## src/rtl/pq_pkg.sv

```systemverilog
// Shared opcodes, FSM state type and command-word packing for the priority-queue host driver.
package pq_pkg;

    localparam int W_DEFAULT     = 65;
    localparam int DEPTH_DEFAULT = 1000;

    // Upper bound on the value width the packing helper can handle.
    localparam int VAL_MAX_W = 126;
    localparam int CMD_MAX_W = VAL_MAX_W + 2;

    localparam logic [1:0] OP_PUSH = 2'b00;
    localparam logic [1:0] OP_POP  = 2'b01;
    localparam logic [1:0] OP_NOP  = 2'b10;

    typedef enum logic [1:0] {
        ST_IDLE,
        ST_ISSUE,
        ST_WAIT,
        ST_RESP
    } state_t;

    // Places op at bits [w+1:w] above a w-bit value; callers truncate to w+2 bits.
    function automatic logic [CMD_MAX_W-1:0] pack_cmd(input logic [1:0]           op,
                                                       input logic [VAL_MAX_W-1:0] val,
                                                       input int unsigned          w);
        logic [CMD_MAX_W-1:0] mask;
        mask = (CMD_MAX_W'(1) << w) - CMD_MAX_W'(1);
        return (CMD_MAX_W'(val) & mask) | (CMD_MAX_W'(op) << w);
    endfunction

endpackage

```

## src/rtl/pq_host_driver_if.sv

```systemverilog
// Client request/response handshakes plus the queue command/status wires of the host driver.
interface pq_host_driver_if
    import pq_pkg::*;
#(
    parameter int W     = W_DEFAULT,
    parameter int DEPTH = DEPTH_DEFAULT
);
    localparam int CW = $clog2(DEPTH + 1);

    logic          req_valid_i;
    logic          req_ready_o;
    logic          req_op_i;
    logic [W-1:0]  req_data_i;
    logic [W+1:0]  cmd_o;
    logic          pq_busy_i;
    logic [W-1:0]  pq_top_i;
    logic          rsp_valid_o;
    logic          rsp_ready_i;
    logic [W-1:0]  rsp_data_o;
    logic          rsp_err_o;
    logic [CW-1:0] count_o;
    logic          fault_o;

    modport slave (
        input  req_valid_i, req_op_i, req_data_i, pq_busy_i, pq_top_i, rsp_ready_i,
        output req_ready_o, cmd_o, rsp_valid_o, rsp_data_o, rsp_err_o, count_o, fault_o
    );

    modport master (
        output req_valid_i, req_op_i, req_data_i, pq_busy_i, pq_top_i, rsp_ready_i,
        input  req_ready_o, cmd_o, rsp_valid_o, rsp_data_o, rsp_err_o, count_o, fault_o
    );

endinterface

```

## src/rtl/pq_watchdog.sv

```systemverilog
// WAIT-cycle counter: counts enabled cycles and pulses expire on the TIMEOUT-th one.
module pq_watchdog #(
    parameter int TIMEOUT = 4096
) (
    input  logic clk,
    input  logic rst_n,
    input  logic clear,
    input  logic enable,
    output logic expire
);
    localparam int CNT_W = $clog2(TIMEOUT + 1);

    logic [CNT_W-1:0] count_reg;

    assign expire = enable && (count_reg == CNT_W'(TIMEOUT - 1));

    always_ff @(posedge clk or negedge rst_n) begin
        if (!rst_n) begin
            count_reg <= '0;
        end else if (clear) begin
            count_reg <= '0;
        end else if (enable) begin
            count_reg <= count_reg + CNT_W'(1);
        end
    end

endmodule

```

## src/rtl/pq_host_driver.sv

```systemverilog
// Host-side driver for the heap priority queue: one request in flight, one response per request,
// occupancy tracking and a sticky watchdog fault when the queue never finishes.
module pq_host_driver
    import pq_pkg::*;
#(
    parameter int W       = W_DEFAULT,
    parameter int DEPTH   = DEPTH_DEFAULT,
    parameter int TIMEOUT = 4096
) (
    input  logic system1000,
    input  logic system1000_rstn,
    pq_host_driver_if.slave bus
);
    localparam int            CW       = $clog2(DEPTH + 1);
    localparam logic [CW-1:0] FULL     = CW'(DEPTH);
    localparam logic [W+1:0]  NOP_WORD = {OP_NOP, {W{1'b0}}};

    state_t        state_reg;
    logic [W+1:0]  cmd_reg;
    logic          rsp_valid_reg;
    logic [W-1:0]  rsp_data_reg;
    logic          rsp_err_reg;
    logic [CW-1:0] count_reg;
    logic          fault_reg;

    logic req_ready;
    logic accept;
    logic wd_clear;
    logic wd_enable;
    logic wd_expire;

    assign req_ready = (state_reg == ST_IDLE) && !bus.pq_busy_i;
    assign accept    = bus.req_valid_i && req_ready;
    assign wd_clear  = (state_reg != ST_WAIT);
    assign wd_enable = (state_reg == ST_WAIT) && bus.pq_busy_i;

    assign bus.req_ready_o = req_ready;
    assign bus.cmd_o       = cmd_reg;
    assign bus.rsp_valid_o = rsp_valid_reg;
    assign bus.rsp_data_o  = rsp_data_reg;
    assign bus.rsp_err_o   = rsp_err_reg;
    assign bus.count_o     = count_reg;
    assign bus.fault_o     = fault_reg;

    pq_watchdog #(
        .TIMEOUT(TIMEOUT)
    ) u_watchdog (
        .clk   (system1000),
        .rst_n (system1000_rstn),
        .clear (wd_clear),
        .enable(wd_enable),
        .expire(wd_expire)
    );

    always_ff @(posedge system1000 or negedge system1000_rstn) begin
        if (!system1000_rstn) begin
            state_reg     <= ST_IDLE;
            cmd_reg       <= NOP_WORD;
            rsp_valid_reg <= 1'b0;
            rsp_data_reg  <= '0;
            rsp_err_reg   <= 1'b0;
            count_reg     <= '0;
            fault_reg     <= 1'b0;
        end else begin
            case (state_reg)
                ST_IDLE: begin
                    if (accept) begin
                        if (!bus.req_op_i) begin
                            if (count_reg == FULL) begin
                                rsp_data_reg  <= '0;
                                rsp_err_reg   <= 1'b1;
                                rsp_valid_reg <= 1'b1;
                                state_reg     <= ST_RESP;
                            end else begin
                                cmd_reg      <= (W+2)'(pack_cmd(OP_PUSH, VAL_MAX_W'(bus.req_data_i), W));
                                count_reg    <= count_reg + CW'(1);
                                rsp_data_reg <= '0;
                                rsp_err_reg  <= 1'b0;
                                state_reg    <= ST_ISSUE;
                            end
                        end else begin
                            if (count_reg == '0) begin
                                rsp_data_reg  <= '0;
                                rsp_err_reg   <= 1'b1;
                                rsp_valid_reg <= 1'b1;
                                state_reg     <= ST_RESP;
                            end else begin
                                // The root is only trustworthy while the queue is idle, so grab it now.
                                cmd_reg      <= (W+2)'(pack_cmd(OP_POP, '0, W));
                                count_reg    <= count_reg - CW'(1);
                                rsp_data_reg <= bus.pq_top_i;
                                rsp_err_reg  <= 1'b0;
                                state_reg    <= ST_ISSUE;
                            end
                        end
                    end
                end
                ST_ISSUE: begin
                    cmd_reg   <= NOP_WORD;
                    state_reg <= ST_WAIT;
                end
                ST_WAIT: begin
                    // Completion wins over a watchdog expiry seen in the same cycle.
                    if (!bus.pq_busy_i) begin
                        rsp_valid_reg <= 1'b1;
                        rsp_err_reg   <= 1'b0;
                        state_reg     <= ST_RESP;
                    end else if (wd_expire) begin
                        rsp_valid_reg <= 1'b1;
                        rsp_err_reg   <= 1'b1;
                        rsp_data_reg  <= '0;
                        fault_reg     <= 1'b1;
                        state_reg     <= ST_RESP;
                    end
                end
                ST_RESP: begin
                    if (bus.rsp_ready_i) begin
                        rsp_valid_reg <= 1'b0;
                        state_reg     <= ST_IDLE;
                    end
                end
                default: begin
                    state_reg <= ST_IDLE;
                    cmd_reg   <= NOP_WORD;
                end
            endcase
        end
    end

endmodule

```

## src/flat_wrapper.sv

```systemverilog
// flat-port wrapper written by rule: the top's interface ports become plain ports
module pq_host_driver_flat import pq_pkg::*;
#(
    parameter int W       = W_DEFAULT,
    parameter int DEPTH   = DEPTH_DEFAULT,
    parameter int TIMEOUT = 4096
)
  (system1000, system1000_rstn, bus_req_valid_i, bus_req_op_i, bus_req_data_i, bus_pq_busy_i, bus_pq_top_i, bus_rsp_ready_i, bus_req_ready_o, bus_cmd_o, bus_rsp_valid_o, bus_rsp_data_o, bus_rsp_err_o, bus_count_o, bus_fault_o);
  pq_host_driver_if #(.W(W), .DEPTH(DEPTH)) bus_i ();
  input  logic system1000;
  input  logic system1000_rstn;
  input wire logic [$bits(bus_i.req_valid_i)-1:0] bus_req_valid_i;
  input wire logic [$bits(bus_i.req_op_i)-1:0] bus_req_op_i;
  input wire logic [$bits(bus_i.req_data_i)-1:0] bus_req_data_i;
  input wire logic [$bits(bus_i.pq_busy_i)-1:0] bus_pq_busy_i;
  input wire logic [$bits(bus_i.pq_top_i)-1:0] bus_pq_top_i;
  input wire logic [$bits(bus_i.rsp_ready_i)-1:0] bus_rsp_ready_i;
  output wire logic [$bits(bus_i.req_ready_o)-1:0] bus_req_ready_o;
  output wire logic [$bits(bus_i.cmd_o)-1:0] bus_cmd_o;
  output wire logic [$bits(bus_i.rsp_valid_o)-1:0] bus_rsp_valid_o;
  output wire logic [$bits(bus_i.rsp_data_o)-1:0] bus_rsp_data_o;
  output wire logic [$bits(bus_i.rsp_err_o)-1:0] bus_rsp_err_o;
  output wire logic [$bits(bus_i.count_o)-1:0] bus_count_o;
  output wire logic [$bits(bus_i.fault_o)-1:0] bus_fault_o;
  assign bus_i.req_valid_i = bus_req_valid_i;
  assign bus_i.req_op_i = bus_req_op_i;
  assign bus_i.req_data_i = bus_req_data_i;
  assign bus_i.pq_busy_i = bus_pq_busy_i;
  assign bus_i.pq_top_i = bus_pq_top_i;
  assign bus_i.rsp_ready_i = bus_rsp_ready_i;
  assign bus_req_ready_o = bus_i.req_ready_o;
  assign bus_cmd_o = bus_i.cmd_o;
  assign bus_rsp_valid_o = bus_i.rsp_valid_o;
  assign bus_rsp_data_o = bus_i.rsp_data_o;
  assign bus_rsp_err_o = bus_i.rsp_err_o;
  assign bus_count_o = bus_i.count_o;
  assign bus_fault_o = bus_i.fault_o;
  pq_host_driver #(.W(W), .DEPTH(DEPTH), .TIMEOUT(TIMEOUT)) u_core (.system1000(system1000), .system1000_rstn(system1000_rstn), .bus(bus_i));
endmodule
```

## config.mk

```make
export PLATFORM = asap7
export DESIGN_NAME = pq_host_driver_flat
export DESIGN_NICKNAME = d
export VERILOG_FILES = /design/src/rtl/pq_pkg.sv /design/src/rtl/pq_host_driver_if.sv /design/src/rtl/pq_watchdog.sv /design/src/rtl/pq_host_driver.sv /design/src/flat_wrapper.sv
export SDC_FILE = /design/constraint.sdc
export NUM_CORES = 1
export LEC_CHECK = 0
export BUFFER_PORTS_ARGS = -buffer_cell BUFx2_ASAP7_75t_R
export CAP_MARGIN = 20
export CORE_MARGIN = 2
export CORE_UTILIZATION = 47
export CORNER = WC
export DETAILED_ROUTE_END_ITERATION = 8
export HOLD_SLACK_MARGIN = 10.0
export PLACE_DENSITY = 0.79
export SYNTH_ARGS = -nofsm -noshare
export SYNTH_HDL_FRONTEND = slang
export SYNTH_HIERARCHICAL = 1
export SYNTH_MINIMUM_KEEP_SIZE = 0
export SYNTH_SLANG_ARGS = --single-unit
```

## constraint.sdc

```tcl
# times in ps, capacitances in fF
create_clock -name system1000 -period 450 [get_ports system1000]
set_input_delay 45 -clock system1000 [delete_from_list [all_inputs] [get_ports system1000]]
set_output_delay 45 -clock system1000 [all_outputs]
set_load 1 [all_outputs]
```

==> run metrics, run 1 <==
Hold Crit Start=bus_req_valid_i; share of synthesized flip-flops with an asynchronous set or reset=1.000; RR Endpoint=u_core/bus.cmd_o[48]; row count=54; global-route wire length before repair=4847 um; kind of path behind the tightest hold check=primary input to register; worst slew slack as a fraction of its limit=0.4988; die outline height=~19 um; htree depth=4; Final ANT Viol Nets=0; maximum number of pins on one net before global-route repair=72; Placement Setup Slack=-7.122 ps; number of port buffers=roughly 280; cells taking the most area after synthesis=DFFASRHQNx1_ASAP7_75t_R (58%), AO22x1_ASAP7_75t_R (9.0%), AO22x2_ASAP7_75t_R (8.4%); residual overflow from global routing=0; layout cell share with drive strength beyond 1=0.5810; starting DRC count in detailed routing=361; top cell types by occurrence after synthesis=DFFASRHQNx1_ASAP7_75t_R (160), INVx1_ASAP7_75t_R (157), AO22x1_ASAP7_75t_R (71); Leak=1781 nW; total via count in the routed design=10.28k; detailed-route wire length per cell=2.387 um; start-to-end type of the worst setup path=register to register; Layout Nets=approximately 1.6k; final design utilization=0.7846; mean post-synth cell area=approximately 0.17 um2; most frequently used flop master after synthesis=DFFASRHQNx1_ASAP7_75t_R; final weighted congestion in routability-driven placement=0.5771; horizontal extent of the die=18.87 um; Achievable Freq=2195 MHz; CTS clock-pin slew for the worst setup and hold paths=approximately 24 ps; slew at the pin with the worst max-slew slack=160.4 ps; count of unique library cells instantiated by Yosys=36; setup repair after global routing missed its margin=yes; area share of the largest cell type after synthesis=0.5835; failing checks=setup timing; library cell used as clock root buffer=BUFx4_ASAP7_75t_R; critical path peak fanout=14; critical path endpoint category=register; die area=356.1 um2; clk sink count=160; ordered list of cells on the worst path=OR4x1, OR5x1, AO21x2, OAI21x1, BUFx6f, BUFx6f, AO22x2; synth-to-layout area growth=62.84%; final setup vio count=15; flip-flop count of the largest register, all copies and words added=67; slowest CP cell=DFFASRHQNx1_ASAP7_75t_R; clock insertion delay at the later pin of the skew report=between 100 and 150 ps; clock tree buffer depth=2; clock period minus final worst setup slack=455.5 ps; worst supply voltage drop on vdd=0.003560 V; number of synthesis warnings=34; status=finished with violations; number of synthesized register bits=160; final hold violation count=0; starting utilization of the core area=0.4818; setup ws final=-5.543 ps; startpoint of the worst register-to-register path=u_core/bus.count_o[7]; required time of the critical path=542 ps; fraction of the yosys area taken by sequential cells=0.5835; vias in the first global route=8553; cell repeated most along the worst path=BUFx6f_ASAP7_75t_R; Num CTS Buffers=17; number of I/O pins=282; Worst R2R Path Depth=7; hold-critical path endpoint=u_core/bus.cmd_o[66]; first-pass detailed-route iteration total=6; most frequent cell after synthesis=DFFASRHQNx1_ASAP7_75t_R; final instance area=169.3 um2; final-report max-slew violation count=0; Hold Crit Depth=5; number of vias per cell after detailed routing=6.446; # Max-Cap Violations=0; Arrival @ worst endpoint=roughly 550 ps; Std-Cell Core Area=215.7 um2; post-place instance area=between 100 and 150 um2; mapped cell area=between 100 and 150 um2; startpoint class of the critical path=register; overall track demand over capacity in global routing=0.1061; maximum cell stage delay along the critical path=97 ps; Period Utilization, post-route=1.012; CTS tree=done; post-detail-place hpwl=2128 um; remaining routing DRC violations=0; ANT cells=0; final-layout worst hold slack=around 15 ps; Fill cells=about 780; post-layout power=1.414 mW; sum of routed wire length over all layers=3807 um; Register-to-Register Setup Slack=-6 ps; final worst clock skew=9.169 ps; dominant cell type by area after synthesis=DFFASRHQNx1_ASAP7_75t_R; Mapped Cells=slightly above 600; power density of the placed cells=8354 nW/um2
[worst max-delay path by stage]
stage	startpoint	to	slack [ps]
after CTS	u_core/bus.count_o[7]	u_core/bus.count_o[5]	0.2
after global placement	u_core/bus.count_o[7]	u_core/bus.cmd_o[61]	-2
after detailed placement	u_core/bus.count_o[7]	u_core/bus.cmd_o[42]	-7
after floorplan	u_core/bus.count_o[6]	u_core/bus.cmd_o[10]	-16
after global routing	u_core/bus.count_o[7]	u_core/bus.cmd_o[48]	-19
final	u_core/bus.count_o[7]	u_core/bus.cmd_o[48]	-6
[through the flow]
step | std cells | setup TNS (ps)
floorplan | 767 | -692.8
global placement | 1162 | -11.70
finish | 1595 | -43.86
detailed placement | 1162 | -132.2
global route | 1595 | -753.1
CTS | 1437 | 0
[power breakdown]
part / internal (mW) / switching, mW / total, mW
Clock: 0.140 / 0.140 / 0.280
Combinational: 0.311 / 0.305 / 0.617
Sequential: 0.464 / 0.0529 / 0.517
Total: 0.915 / 0.498 / 1.41
[routing by layer]
layer / track usage / vias up / routed length [um]
M1: - / 3588 / -
M2: 0.2171 / 5365 / 1070
M3: 0.2109 / 1142 / 1926
M4: 0.05131 / 186 / 580
M5: 0.04285 / 0 / 230
M6: 0 / 0 / 0
M7: 0 / - / 0
[cell families after synthesis]
logic type,share of synthesized area
buffers and inverters,0.1143
flip-flops,0.5835
AND/OR/NAND/NOR,0.06789
XOR/XNOR,0.02637
adder cells (fa/ha/maj),0.001964
other,0.0008416
AO/OA/AOI/OAI,0.2051
[final cells by class]
| type | count | area (um2) | area share |
|---|---|---|---|
| Clock buffer | 19 | 3.514 | 0.02076 |
| Clock inverter | 13 | 2.114 | 0.01249 |
| Inverter | 157 | 6.882 | 0.04066 |
| Multi-Input combinational cell | 251 | 31.64 | 0.1869 |
| Sequential cell | 160 | 60.65 | 0.3583 |
| Tap cell | 108 | 3.149 | 0.01861 |
| Tie cell | 160 | 6.998 | 0.04135 |
| Timing Repair Buffer | 727 | 54.31 | 0.3209 |
[cells in the final DEF, fill, tap and decap left out, types with 4 or more instances in the layout]
cell / instances
NOR2x1_ASAP7_75t_R: 5
BUFx2_ASAP7_75t_R: 709
AO22x2_ASAP7_75t_R: 62
AO22x1_ASAP7_75t_R: 69
OR3x1_ASAP7_75t_R: 6
OR4x1_ASAP7_75t_R: 12
OA211x2_ASAP7_75t_R: 8
TIEHIx1_ASAP7_75t_R: 160
INVx4_ASAP7_75t_R: 5
DFFASRHQNx1_ASAP7_75t_R: 160
OAI21x1_ASAP7_75t_R: 6
AO21x1_ASAP7_75t_R: 7
BUFx3_ASAP7_75t_R: 6
AND2x2_ASAP7_75t_R: 7
AND5x1_ASAP7_75t_R: 4
AND3x1_ASAP7_75t_R: 14
NAND2x1_ASAP7_75t_R: 8
INVx1_ASAP7_75t_R: 156
BUFx10_ASAP7_75t_R: 16
BUFx6f_ASAP7_75t_R: 9
XNOR2x2_ASAP7_75t_R: 10
XOR2x2_ASAP7_75t_R: 6
[worst max-delay path: cells and delay by family (launching register included)]
family                 cells  cell delay [ps]
AND/OR/NAND/NOR            2              133
AO/OA/AOI/OAI              3              114
flip-flops                 1               97
buffers and inverters      2               75
[timing repair]
action	CTS	global route
hold buffers	241	158
setup buffers	1	0
cloned	1	0
endpoints found under the hold margin	206	133
endpoints found under the setup margin	67	81
pin swaps	2	1
Power figures use the tool's default switching activity.
==> run 2: changes to the inputs <==
CELL_PAD_IN_SITES_DETAIL_PLACEMENT = 1   (was not set)
CELL_PAD_IN_SITES_GLOBAL_PLACEMENT = 2   (was not set)
CORE_UTILIZATION = 31   (was 47)
PLACE_DENSITY = not set   (was 0.79)
PLACE_DENSITY_LB_ADDON = 0.1   (was not set)
==> run metrics, run 2 (synthesis gave the netlist of run 1 again) <==
status=finished with violations (unchanged); failing checks=setup timing (unchanged); setup ws final=-14.04 ps (was -5.543 ps); horizontal extent of the die=22.31 um (was 18.87 um); most common library cell in the layout ignoring fill and taps=BUFx2_ASAP7_75t_R (unchanged); slowest CP cell=DFFASRHQNx1_ASAP7_75t_R (unchanged); clock insertion delay at the later pin of the skew report=126 ps (was 125 ps); overall track demand over capacity in global routing=0.07996 (was 0.1061); startpoint of the worst register-to-register path=u_core/bus.count_o[7] (unchanged); required time of the critical path=563 ps (was 542 ps); clock tree buffer depth=2 (unchanged); setup repair after global routing missed its margin=yes (unchanged); residual overflow from global routing=0 (unchanged); number of vias per cell after detailed routing=5.899 (was 6.446); power density of the placed cells=8284 nW/um2 (was 8354 nW/um2); maximum cell stage delay along the critical path=99 ps (was 97 ps); M2 wire length=1405 um (was 1070 um); vias in the first global route=8535 (was 8553); Worst R2R Path Depth=7 (unchanged); post-layout power=1.427 mW (was 1.414 mW); number of port buffers=281 (unchanged); clk sink count=160 (unchanged); clock period minus final worst setup slack=464.0 ps (was 455.5 ps); die outline height=22.31 um (was 18.87 um); Layout Nets=1631 (was 1611); Period Utilization, post-route=1.031 (was 1.012); post-detail-place hpwl=2405 um (was 2128 um); hold-critical path endpoint=u_core/bus.cmd_o[66] (unchanged); row count=67 (was 54); final worst clock skew=9.148 ps (was 9.169 ps); startpoint class of the critical path=register (unchanged); final instance area=172.2 um2 (was 169.3 um2); maximum number of pins on one net before global-route repair=59 (was 72); RR Endpoint=u_core/bus.cmd_o[25] (was u_core/bus.cmd_o[48]); flip-flop count of the largest register, all copies and words added=67 (unchanged); die area=497.8 um2 (was 356.1 um2); Hold Crit Start=bus_req_valid_i (unchanged); global-route wire length before repair=5016 um (was 4847 um); Std-Cell Core Area=330.2 um2 (was 215.7 um2); first-pass detailed-route iteration total=4 (was 6); Hold Crit Depth=5 (unchanged); ordered list of cells on the worst path=OR4x1, OR5x1, AO21x2, BUFx6f, AND3x4, BUFx12f, AO22x2 (was OR4x1, OR5x1, AO21x2, OAI21x1, BUFx6f, BUFx6f, AO22x2); starting DRC count in detailed routing=168 (was 361); library cell used as clock root buffer=BUFx4_ASAP7_75t_R (unchanged); worst supply voltage drop on vdd=0.002360 V (was 0.003560 V); final-report max-slew violation count=0 (unchanged); number of I/O pins=282 (unchanged); # Max-Cap Violations=0 (unchanged); remaining routing DRC violations=0 (unchanged); ANT cells=0 (unchanged); final hold violation count=0 (unchanged); kind of path behind the tightest hold check=primary input to register (unchanged); layout cell share with drive strength beyond 1=0.5873 (was 0.5810); slew at the pin with the worst max-slew slack=162.0 ps (was 160.4 ps); starting utilization of the core area=0.3148 (was 0.4818); most frequent cells in the layout=BUFx2_ASAP7_75t_R (724), DFFASRHQNx1_ASAP7_75t_R (160), TIEHIx1_ASAP7_75t_R (160) (was BUFx2_ASAP7_75t_R (709), DFFASRHQNx1_ASAP7_75t_R (160), TIEHIx1_ASAP7_75t_R (160)); synth-to-layout area growth=65.72% (was 62.84%); final weighted congestion in routability-driven placement=0.5631 (was 0.5771); sum of routed wire length over all layers=3739 um (was 3807 um); Achievable Freq=2155 MHz (was 2195 MHz); critical path endpoint category=register (unchanged); M3 wire length=1828 um (was 1926 um); Final ANT Viol Nets=0 (unchanged); critical path peak fanout=10 (was 14); detailed-route wire length per cell=2.278 um (was 2.387 um); post-place instance area=135.1 um2 (was 133.5 um2); total via count in the routed design=9680 (was 10.28k); final design utilization=0.5217 (was 0.7846); M4 WL post-DR=315 um (was 580 um); htree depth=4 (unchanged); start-to-end type of the worst setup path=register to register (unchanged); final setup vio count=67 (was 15); CTS tree=done (unchanged); worst slew slack as a fraction of its limit=0.4937 (was 0.4988); Arrival @ worst endpoint=578 ps (was 547 ps); Register-to-Register Setup Slack=-14 ps (was -6 ps); Leak=1874 nW (was 1781 nW); CTS clock-pin slew for the worst setup and hold paths=24 ps (about the same); Num CTS Buffers=17 (unchanged)
[run 2: cell types whose count changed in the layout (fill, tap and decap cells not counted), sizes merged]
cell     before  now
CKINVDC       4    1
AND3         17   18
INV         166  164
BUF         746  770
[run 2: worst max-delay path by stage]
stage / startpoint / endpoint / slack (ps) / depth (start not counted)
global placement: u_core/bus.count_o[7] / u_core/bus.count_o[5] / -16 / 6
CTS: u_core/bus.count_o[7] / u_core/bus.cmd_o[46] / -9 / 8
detailed placement: u_core/bus.count_o[7] / u_core/bus.count_o[9] / -18 / 6
floorplan: u_core/bus.count_o[6] / u_core/bus.cmd_o[10] / -16 / 7
finish: u_core/bus.count_o[7] / u_core/bus.cmd_o[25] / -14 / 7
global route: u_core/bus.count_o[7] / u_core/bus.cmd_o[5] / -24 / 7
[run 2: repair_timing]
action / CTS / global route
endpoints found under the hold margin: 193 / 134
setup buffers: 1 / 5
hold buffers: 248 / 152
cloned: 0 / 6
endpoints found under the setup margin: 65 / 90
pin swaps: 0 / 33
[run 2: where the power goes]
| part | switching [mW] | internal [mW] |
|---|---|---|
| registers | 0.0449 | 0.464 |
| clock network | 0.131 | 0.170 |
| logic | 0.297 | 0.318 |
| total | 0.473 | 0.952 |
[run 2: cell type report]
type	instances	area (um2)
Sequential cell	160	60.65
Clock buffer	24	4.549
Tap cell	134	3.907
Fill cell	2435	157.9
Clock inverter	8	1.021
Tie cell	160	6.998
Timing Repair Buffer	746	56.38
Inverter	157	6.882
Multi-Input combinational cell	252	31.86
[run 2: worst max-delay path, delay by kind of cell (launching register included)]
| family | cells | cell delay, ps |
|---|---|---|
| flops | 1 | 99 |
| buf+inv | 2 | 70 |
| simple gates | 3 | 188 |
| compound gates | 2 | 90 |
[run 2: metrics by stage]
stage,TNS [ps],setup WS (ps),hold WS (ps),cells
5_1_grt,-1363,-24.32,10.90,1641
2_1_floorplan,-692.8,-15.66,2.158,767
4_1_cts,-311.5,-8.744,-53.65,1478
3_3_place_gp,-98.88,-15.56,67.34,1197
6_report,-580.9,-14.04,15.48,1641
3_5_place_dp,-219.3,-17.87,68.65,1197
[run 2: layer usage]
metal	GRT usage	vias to the layer above
M1	-	3631
M3	0.1575	549
M7	0	-
M5	0.02937	2
M4	0.03660	179
M6	0	2
M2	0.1685	5317
